===== src/rtl/ldm_addr_gen_pkg.sv =====
// Shared types and helpers for the LDM/STM address generator.
package ldm_addr_gen_pkg;

  typedef enum logic [1:0] {
    StIdle,
    StXfer,
    StWb
  } state_e;

  localparam int unsigned WORD_BYTES = 4;

  function automatic logic [4:0] popcount16(input logic [15:0] vec);
    logic [4:0] cnt;
    cnt = '0;
    for (int i = 0; i < 16; i++) begin
      cnt = cnt + {4'b0000, vec[i]};
    end
    return cnt;
  endfunction

endpackage


===== src/rtl/ldm_popcount.sv =====
// Combinational 16-bit population count.
module ldm_popcount
  import ldm_addr_gen_pkg::*;
(
  input  logic [15:0] vec_i,
  output logic [4:0]  cnt_o
);

  assign cnt_o = popcount16(vec_i);

endmodule


===== src/rtl/ldm_addr_gen.sv =====
// Turns LDM/STM sequencer strobes into registered data-bus requests and a base writeback.
// Optional unaligned-base flag is built only when LDM_ADDR_ALIGN_CHK_EN is defined.
module ldm_addr_gen
  import ldm_addr_gen_pkg::*;
#(
  parameter int unsigned AW = 32
) (
  input  logic          clk,
  input  logic          rst_n,
  input  logic          en,
  input  logic          i_start,
  input  logic [AW-1:0] i_base,
  input  logic [3:0]    i_rn,
  input  logic [15:0]   i_reglist,
  input  logic          i_u,
  input  logic          i_w,
  input  logic          i_l,
  input  logic          i_mem_vld,
  input  logic [AW-1:0] i_offset,
  input  logic [3:0]    i_reg_code,
  input  logic          i_dmem_ready,
  output logic          o_dmem_req,
  output logic          o_dmem_we,
  output logic [AW-1:0] o_dmem_addr,
  output logic [3:0]    o_dmem_reg,
  output logic          o_stall,
  output logic          o_busy,
  output logic          o_wb_vld,
  output logic [3:0]    o_wb_reg,
  output logic [AW-1:0] o_wb_data,
  output logic          o_align_fault
);

  state_e        state_q, state_d;
  logic [AW-1:0] base_q, base_d;
  logic [3:0]    rn_q, rn_d;
  logic          u_q, u_d, w_q, w_d, l_q, l_d, bil_q, bil_d;
  logic [4:0]    n_q, n_d, cnt_q, cnt_d;
  logic          req_q, req_d, we_q, we_d;
  logic [AW-1:0] addr_q, addr_d;
  logic [3:0]    reg_q, reg_d;

  logic [4:0]    list_cnt;
  logic          start_ok, capture, accept, last;
  logic [AW-1:0] xfer_sum, wb_span, wb_val;

  ldm_popcount u_popcount (
    .vec_i (i_reglist),
    .cnt_o (list_cnt)
  );

  assign start_ok = en & i_start & (list_cnt != 5'd0) & (state_q == StIdle);
  assign o_stall  = req_q & ~i_dmem_ready;
  assign capture  = en & i_mem_vld & ~o_stall & (state_q == StXfer);
  assign accept   = req_q & i_dmem_ready;
  assign last     = accept & ((cnt_q + 5'd1) == n_q);
  assign xfer_sum = u_q ? base_q + i_offset : base_q - i_offset;
  assign wb_span  = AW'(n_q) * AW'(WORD_BYTES);
  assign wb_val   = u_q ? base_q + wb_span : base_q - wb_span;

  always_comb begin
    state_d = state_q;
    base_d  = base_q;
    rn_d    = rn_q;
    u_d     = u_q;
    w_d     = w_q;
    l_d     = l_q;
    bil_d   = bil_q;
    n_d     = n_q;
    cnt_d   = cnt_q;
    req_d   = req_q;
    we_d    = we_q;
    addr_d  = addr_q;
    reg_d   = reg_q;
    case (state_q)
      StIdle: begin
        if (start_ok) begin
          state_d = StXfer;
          base_d  = {i_base[AW-1:2], 2'b00};
          rn_d    = i_rn;
          u_d     = i_u;
          w_d     = i_w;
          l_d     = i_l;
          bil_d   = i_reglist[i_rn];
          n_d     = list_cnt;
          cnt_d   = '0;
        end
      end
      StXfer: begin
        if (capture) begin
          req_d  = 1'b1;
          we_d   = ~l_q;
          addr_d = {xfer_sum[AW-1:2], 2'b00};
          reg_d  = i_reg_code;
        end else if (accept) begin
          req_d = 1'b0;
        end
        if (accept) begin
          cnt_d = cnt_q + 5'd1;
        end
        // Final acceptance wins over any stray capture in the same cycle.
        if (last) begin
          req_d   = 1'b0;
          state_d = StWb;
        end
      end
      StWb: begin
        state_d = StIdle;
        cnt_d   = '0;
      end
      default: state_d = StIdle;
    endcase
  end

  always_ff @(posedge clk or negedge rst_n) begin
    if (!rst_n) begin
      state_q <= StIdle;
      base_q  <= '0;
      rn_q    <= '0;
      u_q     <= 1'b0;
      w_q     <= 1'b0;
      l_q     <= 1'b0;
      bil_q   <= 1'b0;
      n_q     <= '0;
      cnt_q   <= '0;
      req_q   <= 1'b0;
      we_q    <= 1'b0;
      addr_q  <= '0;
      reg_q   <= '0;
    end else begin
      state_q <= state_d;
      base_q  <= base_d;
      rn_q    <= rn_d;
      u_q     <= u_d;
      w_q     <= w_d;
      l_q     <= l_d;
      bil_q   <= bil_d;
      n_q     <= n_d;
      cnt_q   <= cnt_d;
      req_q   <= req_d;
      we_q    <= we_d;
      addr_q  <= addr_d;
      reg_q   <= reg_d;
    end
  end

  assign o_dmem_req  = req_q;
  assign o_dmem_we   = we_q;
  assign o_dmem_addr = addr_q;
  assign o_dmem_reg  = reg_q;
  assign o_busy      = (state_q != StIdle);
  // A loaded base register wins over the writeback.
  assign o_wb_vld    = (state_q == StWb) & w_q & ~(l_q & bil_q);
  assign o_wb_reg    = (state_q == StWb) ? rn_q : 4'd0;
  assign o_wb_data   = (state_q == StWb) ? wb_val : '0;

`ifdef LDM_ADDR_ALIGN_CHK_EN
  logic align_q, align_d;

  always_comb begin
    align_d = align_q;
    if (start_ok) begin
      align_d = |i_base[1:0];
    end else if (state_q == StWb) begin
      align_d = 1'b0;
    end
  end

  always_ff @(posedge clk or negedge rst_n) begin
    if (!rst_n) begin
      align_q <= 1'b0;
    end else begin
      align_q <= align_d;
    end
  end

  assign o_align_fault = align_q;
`else
  logic unused_base_lo;
  assign unused_base_lo = ^i_base[1:0];
  assign o_align_fault  = 1'b0;
`endif

endmodule

===== config.mk =====
export PLATFORM = asap7
export DESIGN_NAME = ldm_addr_gen
export DESIGN_NICKNAME = d
export VERILOG_FILES = /design/src/rtl/ldm_addr_gen_pkg.sv /design/src/rtl/ldm_popcount.sv /design/src/rtl/ldm_addr_gen.sv
export SDC_FILE = /design/constraint.sdc
export NUM_CORES = 1
export LEC_CHECK = 0
export ABC_AREA = 1
export BUFFER_PORTS_ARGS = -buffer_cell BUFx2_ASAP7_75t_R
export CAP_MARGIN = 15
export CORE_MARGIN = 2.5
export CORE_UTILIZATION = 30
export CORNER = BC
export CTS_BUF_LIST = BUFx8_ASAP7_75t_R
export DETAILED_ROUTE_END_ITERATION = 8
export HOLD_SLACK_MARGIN = 12.0
export MAX_ROUTING_LAYER = M5
export PLACE_DENSITY_LB_ADDON = 0.25
export SYNTH_ARGS = -nofsm -noshare
export SYNTH_HDL_FRONTEND = slang
export SYNTH_SLANG_ARGS = --single-unit

===== constraint.sdc =====
# times in ps, capacitances in fF
create_clock -name clk -period 1420 [get_ports clk]
set_input_delay 142 -clock clk [delete_from_list [all_inputs] [get_ports clk]]
set_output_delay 142 -clock clk [all_outputs]
set_load 0.5 [all_outputs]

Word level (Yosys, flattened, before mapping)
Cells that the tools add are included.

word-level totals
  bits in registers = 86
  bits of input ports = 97

operators by class
  add/subtract/negate cells = 20
  $lt $le $gt $ge = 1
  equality and inequality tests = 6
  multiplexer cells = 15
  bitwise operators = 16
  reduce and logical (&&, ||, !) cells = 10

operators by type and width
  cell                                                                  number
  32-bit two-way mux                                                    3
  5-bit by 1-bit adder with 5-bit output                                14
  32-bit adder                                                          1
  32-bit by 7-bit adder with 32-bit output                              1
  32-bit subtractor                                                     1
  32-bit by 7-bit subtractor with 32-bit output                         1
  5-bit case mux with 3 select lines                                    1
  1-bit AND                                                             12
  5-bit two-way mux                                                     2
  2-bit AND reduction                                                   4
  2-bit inequality test, second input constant                          3
  3-bit nonzero test                                                    2
  5-bit by 1-bit adder with 5-bit output, second input constant         1
  5-bit == test                                                         1
  4-bit by 5-bit < comparator with 1-bit output, second input constant  1
  5-bit nonzero test                                                    1
  1-bit binary-select mux with 4-bit select                             1
  1-bit two-way mux                                                     4
  2-bit two-way mux                                                     2
  4-bit two-way mux                                                     1
  1-bit NOT                                                             4
  2-bit case mux with 2 select lines                                    1
  3-bit AND reduction                                                   1
  1-bit by 1-bit adder with 2-bit output                                1
  other kinds (4)                                                       4

Logic depth before layout (Yosys ltp)
Gate-level depths: netlist (run 1).

  depth after elaboration = 20
  depth in mapped cells = 21
  gate-level depth less buffers = 20

Modules after synthesis
A second synthesis (run 1) with hierarchy kept.

second synthesis, totals
  cell total of the unflattened synthesis = 1479
  area, all modules = 163.150 um2

modules (own cells, without submodules)
  module        instances  cells an instance  area each (um2)
  ldm_addr_gen  1          1426               157.566
  ldm_popcount  1          53                 5.584

Worst setup path after synthesis (run 1)
No wires, ideal clock.

  path type = input to register
  from = input port i_reglist[1]
  to = register base_q[7]
  library setup time = 14.8 ps
  arrival time = 563.6 ps
  path slack = 841.7 ps
  stages on the path = 19
  path through = XNOR2x2 > FAx1 > INVx1 > FAx1 > INVx1 > FAx1 > INVx1 > FAx1 > INVx1 > FAx1 > FAx1 > AND3x1 > AND3x1 > INVx1 > NAND2x1 > INVx2 > NAND2x2 > BUFx2 > AO21x1

between the ends
  cells in the longest elaborated chain, start to end = 19

ends and longest elaborated chain
  what                                                  line                    text
  from (decl)                                           ldm_addr_gen.sv:14      input logic [15:0] i_reglist,
  1-bit by 1-bit adder with 2-bit output                ldm_addr_gen_pkg.sv:16  cnt = cnt + {4'b0000, vec[i]};
  5-bit by 1-bit adder with 5-bit output (14 in a row)  ldm_addr_gen_pkg.sv:16
  5-bit nonzero test                                    ldm_addr_gen.sv:52      assign start_ok = en & i_start & (list_cnt != 5'd0) & (state_q == StIdle);
  1-bit AND (2 in a row)                                ldm_addr_gen.sv:52
  2-bit AND reduction (no line)                         -
  to (signal assigned)                                  ldm_addr_gen.sv:132     base_q <= base_d;
  to (decl)                                             ldm_addr_gen.sv:35      logic [AW-1:0] base_q, base_d;

Every way passes these cells.
A chain may end at the register's enable or synchronous reset.

Worst setup path after layout (run 1)
  from = input port i_reglist[0]
  to = register l_q

between the ends
  cells in the longest elaborated chain, start to end = 19

ends and longest elaborated chain
  what                                                  line                    text
  1-bit by 1-bit adder with 2-bit output                ldm_addr_gen_pkg.sv:16
  5-bit by 1-bit adder with 5-bit output (14 in a row)  ldm_addr_gen_pkg.sv:16
  5-bit nonzero test                                    ldm_addr_gen.sv:52
  1-bit AND (2 in a row)                                ldm_addr_gen.sv:52
  2-bit AND reduction (no line)                         -
  to (signal assigned)                                  ldm_addr_gen.sv:136     l_q <= l_d;
  to (decl)                                             ldm_addr_gen.sv:37      logic u_q, u_d, w_q, w_d, l_q, l_d, bil_q, bil_d;

Every way passes these cells.

==> run_results.csv, run 1 <==
group,metric,value,unit
cts,htree_levels,3,
layout,n_fill_cell,2696,
logic_synthesis,async_flop_share,100,%
critical_path,crit_end,"l_q",
logic_synthesis,ys_ff_latch,86,
pwr,powerDensity,7380,nW/um2
global_routing,grt_pass1_wl,6000,um
drt,drt_wl_total,3990,um
critical_path,r2r-end,"o_dmem_addr[28]",
place,gp_congestion,0.572,
cts,cts_setup_buffers,0,
die,dieWidth,27.6,um
global_routing,grt_pass1_vias,10900,
critical_path,critical_path.startpoint,"i_reglist[0]",
sta,fin_crit_sh,49.1,%
critical_path,crit_type,"input port to flip-flop",
drt,routedWlPerCell,2.26,um
sta,fmax,1.44,GHz
logic_synthesis,ys_warn_count,1,
logic_synthesis,synth_area_per_cell,0.110,um2
logic_synthesis,synthDistinctLibCells,41,
critical_path,r2r-start,"u_q",
drt,drt-initial-drc-count,185,
worst_hold_path,hold_path_class,"flip-flop to flip-flop",
critical_path,required,1450,ps
drt,routed_via_density,6.59,
cts,cts.sinks,86,
sta,worst_pin_slew,225,ps
critical_path,cp-start-kind,"input port",
cts,cts_resized,0,
logic_synthesis,synthTopCellsByArea,"DFFASRHQNx1, AO21x1, NOR2x1",
cts,cts_hold_buf,0,
die,core,499,um2
place,dp.cells,1751,
critical_path,reg2reg_depth,11,
pwr,power,1.27,mW
sta,setup_viol,0,
drt,via_count,11700,
layout,diodes,0,
sta,layout_min_cycle_time,697,ps
sta,timing.slew.headroom,29.6,%
layout,fin_util,34.5,%
drt,drt-pass1-iter-count,4,
cts,clock_latency,45,ps
cts,cts_buffers,9,
logic_synthesis,synth-xor-area-share,10.2,%
layout,area.growth.synth_to_final,12.2,%
critical_path,cp_max_fo,60,
logic_synthesis,synthDominantCellAreaShare,21.3,%
layout,final_cell_mix,"INVx1, AO21x1, NOR2x1",
critical_path,r2r_setup_slack,991,ps
critical_path,worst_setup_path_end_kind,"flip-flop",
sta,rsz0062_at_grt,"no",
place,dp_hpwl,3380,um
place,portBuffers,167,
sta,hold_viol_final,0,
cts,clk_path_buf_depth,2,
sta,drv_slew,0,
die,placementRows,82,
die,die_area,762,um2
logic_synthesis,ys_seq_area_share,21.3,%
sta,tns,0,ps
logic_synthesis,yosys.area_share.simple,26.7,%
critical_path,arrival,727,ps
global_routing,gr-total-overflow,0,
logic_synthesis,synth_compound_area_share,29.0,%
logic_synthesis,netlist_area,153,um2
cts,cts_tree,"done",
run,drv_cap,0,
logic_synthesis,synth-adder-area-share,2.59,%
drt,detail_route.drc_violations,0,
drt,ant_nets,0,
layout,drive_above_1_share,28.1,%
sta,finClkSkew,3.16,ps
run_status,status,"complete, no violations",
logic_synthesis,yosysTopAreaCell,"DFFASRHQNx1",
logic_synthesis,synthFlopType,"DFFASRHQNx1",
die,pin_count,175,
logic_synthesis,synth_cells,1388,
die,fp.dieH,27.6,um
layout,layout.cells.non_filler,1767,
logic_synthesis,synth_comb_area_leader,"compound AO/OA/AOI/OAI gates",
cts,clk_pin_slew_worst_paths,13,ps
layout,nNetsFinal,1708,
layout,final_common_cell,"INVx1",
pwr,peakVddDrop,0.00175,V
pwr,p_leak,97.3,nW
cts,clock-root-buffer,"BUFx8",
global_routing,grt_max_degree,61,
global_routing,track_usage,8.20,%
die,initial_core_util,30.7,%
==> cell usage after synthesis, types with 3 or more instances <==
cell / number
INVx1: 243
FAx1: 13
AO22x1: 3
NOR3x1: 7
NAND2x1: 99
DFFASRHQNx1: 86
NAND2x2: 4
NAND3x1: 12
AND2x2: 85
NOR2x1: 170
AO21x1: 175
BUFx3: 3
XOR2x2: 81
OAI21x1: 80
AND3x1: 53
OR4x1: 6
XNOR2x2: 15
AO221x1: 6
OA21x2: 53
OAI22x1: 3
BUFx2: 53
AOI21x1: 96
OR2x2: 5
INVx2: 3
MAJx2: 10
OA211x2: 3
==> area by class of cell <==
| class | count | area (um2) | area share (%) |
|---|---|---|---|
| Tap cell | 164 | 4.78 | 2.78 |
| Tie cell | 91 | 3.98 | 2.31 |
| Timing Repair Buffer | 170 | 12.4 | 7.23 |
| Clock buffer | 11 | 1.92 | 1.12 |
| Clock inverter | 5 | 0.394 | 0.229 |
| Multi-Input combinational cell | 993 | 105 | 61.0 |
| Sequential cell | 86 | 32.6 | 19.0 |
| Inverter | 247 | 10.9 | 6.33 |
==> cell families (layout without fill, tap and decap cells) <==
logic type,count (synthesis),count (layout)
buffers and inverters,307,433
other,2,91
adders and majority gates,23,23
and+or+nand+nor,446,446
AOI/OAI and AO/OA,427,427
DFF,86,86
xor gates and xnor gates,97,97
==> worst min-delay path by stage <==
| stage | startpoint | end | slack (ps) | depth (start not counted) |
|---|---|---|---|---|
| after global routing | o_dmem_addr[26] | o_dmem_addr[26] | 42 | 1 |
| final | o_dmem_addr[26] | o_dmem_addr[26] | 40 | 1 |
| after floorplan | o_dmem_addr[26] | o_dmem_addr[26] | 37 | 1 |
| after global placement | o_dmem_addr[26] | o_dmem_addr[26] | 39 | 1 |
| after detailed placement | o_dmem_addr[26] | o_dmem_addr[26] | 40 | 1 |
| after CTS | o_dmem_addr[26] | o_dmem_addr[26] | 40 | 1 |
==> routing by layer <==
metal  up-vias  part of all wire, %  global-route usage (%)  wire length (um)
M7           -                    0                       -                 0
M6           0                    0                       -                 0
M5           0                  6.0                    2.77               239
M4         120                  7.4                    2.14               294
M3         431                   44                    11.7              1770
M2        6384                   42                    14.2              1680
M1        4717                    -                       -                 -
==> report_power, final <==
group | internal, mW | switching (mW) | total, mW
logic | 0.448 | 0.544 | 0.992
clock network | 0.0368 | 0.0358 | 0.0726
registers | 0.148 | 0.0555 | 0.203
==> worst max-delay path, stage by stage <==
cell and delay (ps):
BUFx2 14, XNOR2x2 27, FAx1 30, INVx1 13, FAx1 38, INVx1 12, FAx1 40, INVx1 13
FAx1 42, INVx1 12, FAx1 27, FAx1 52, AND3x1 23, AND3x1 18, INVx1 9, NAND2x1 12
INVx2 31, NAND2x2 97, OA21x2 35
==> stage by stage <==
| stage | cell area [um2] | setup slack [ps] | hold WS [ps] |
|---|---|---|---|
| final | 172 | 723 | 39.6 |
| after global routing | 172 | 701 | 41.8 |
| after CTS | 172 | 732 | 39.7 |
| after detailed placement | 170 | 680 | 39.5 |
| after global placement | 170 | 688 | 38.6 |
| after floorplan | 157 | 842 | 36.9 |
Note: power is estimated with default switching activity, not from simulation.
==> run 2, diff against run 1 <==
Clock period 1420 ps to 580 ps, I/O delays scaled along.
==> run_results.csv, run 2 (synthesis gave the netlist of run 1 again) <==
group,metric,value,unit
run_status,status,"complete, no violations",
critical_path,slowest_stage,"FAx1",
cts,clock_latency,45,ps
global_routing,grt_pass1_wl,6060,um
cts,clock-root-buffer,"BUFx8",
global_routing,grt_max_degree,46,
drt,detail_route.drc_violations,0,
run,drv_cap,0,
global_routing,grt_pass1_vias,10900,
drt,drt-initial-drc-count,160,
layout,n_fill_cell,2633,
cts,cts_buffers,9,
die,placementRows,82,
layout,area.growth.synth_to_final,12.5,%
worst_hold_path,hold_depth,2,
sta,worst_pin_slew,199,ps
sta,drv_slew,0,
cts,clk_pin_slew_worst_paths,14,ps
critical_path,required,611,ps
sta,hold_ws,25.7,ps
sta,hold_viol_final,0,
sta,layout_min_cycle_time,498,ps
global_routing,track_usage,8.27,%
place,dp_hpwl,3440,um
cts,htree_levels,3,
critical_path,cpMostUsedCell,"FAx1",
drt,routed_via_density,6.57,
place,dp.cells,1756,
global_routing,gr-total-overflow,0,
drt,routedWlPerCell,2.27,um
die,pin_count,175,
drt,via_count,11700,
critical_path,cp_top_family,"adder cells",
die,fp.dieH,27.6,um
layout,layout.cells.non_filler,1772,
critical_path,r2r-start,"u_q",
critical_path,r2r_setup_slack,211,ps
pwr,p_leak,97.8,nW
critical_path,arrival,529,ps
cts,clk_path_buf_depth,2,
drt,drt-pass1-iter-count,4,
drt,ant_nets,0,
place,portBuffers,167,
drt,drt_wl_total,4010,um
worst_hold_path,min-delay-start,"i_reg_code[0]",
place,gp_congestion,0.581,
layout,drive_above_1_share,28.2,%
die,dieWidth,27.6,um
sta,fmax,2.01,GHz
layout,final_common_cell,"INVx1",
pwr,powerDensity,18000,nW/um2
layout,diodes,0,
critical_path,crit_type,"input port to flip-flop",
sta,tns,0,ps
die,initial_core_util,30.7,%
critical_path,cp_max_fo,39,
sta,timing.slew.headroom,37.7,%
critical_path,reg2reg_depth,11,
sta,rsz0062_at_grt,"no",
sta,setup_viol,0,
sta,finClkSkew,3.34,ps
layout,final_cell_mix,"INVx1, AO21x1, NOR2x1",
cts,cts_hold_buf,0,
worst_hold_path,hold_path_class,"input port to flip-flop",
critical_path,critPathBufInv,8,
sta,fin_crit_sh,85.9,%
cts,cts_resized,0,
die,die_area,762,um2
critical_path,slowest_delay,52,ps
die,core,499,um2
cts,cts_tree,"done",
critical_path,critical_path.startpoint,"i_reglist[0]",
critical_path,worst_setup_path_end_kind,"flip-flop",
layout,nNetsFinal,1713,
pwr,power,3.10,mW
critical_path,cp-start-kind,"input port",
layout,fin_util,34.6,%
critical_path,path_cells,"BUFx2, XNOR2x2, FAx1, INVx1, FAx1, INVx1, FAx1, INVx1, FAx1, INVx1, FAx1, FAx1, AND3x1, AND3x1, INVx1, NAND2x1, INVx2, NAND2x2, BUFx6f, OA21x2",
pwr,peakVddDrop,0.00443,V
cts,cts.sinks,86,
critical_path,path_depth,20,
cts,cts_setup_buffers,0,
run 2: changes by cell type in the layout (fill, tap and decap cells not counted), sizes merged:
cell	previous run	this run
BUF	181	186
run 2: final cells by class:
type,count,area [um2],area share (%)
Sequential cell,86,32.6,18.9
Clock buffer,11,1.92,1.12
Inverter,247,10.9,6.32
Tie cell,91,3.98,2.31
Tap cell,164,4.78,2.77
Timing Repair Buffer,175,13.0,7.53
Multi-Input combinational cell,993,105,60.9
Clock inverter,5,0.292,0.169
run 2: routing by layer:
layer	global-route usage, %	routed length [um]	vias up	share of wire (%)
M2	14.3	1680	6353	42
M4	2.21	313	110	7.8
M3	12.2	1830	461	46
M5	2.25	190	0	4.7
M7	-	0	-	0
M6	-	0	0	0
M1	-	-	4726	-
run 2: power by group:
group / switching (mW) / internal, mW
sequential: 0.144 / 0.362
combinational: 1.34 / 1.09
clock: 0.0830 / 0.0884
total: 1.56 / 1.54
run 2: per-stage QoR:
stage / instance area [um2] / setup WS, ps
2_1_floorplan: 157 / 85.7
3_3_place_gp: 170 / 47.7
3_5_place_dp: 170 / 40.1
4_1_cts: 172 / 76.9
5_1_grt: 172 / 62.4
6_report: 172 / 81.6
run 2: worst paths after layout:
kind,endpoint
min,o_dmem_reg[0]
max in group asynchronous,base_q[6]
max reg2reg,o_dmem_addr[28]
min reg2reg,o_dmem_addr[26]
min in group asynchronous,o_dmem_addr[31]
max,base_q[2]
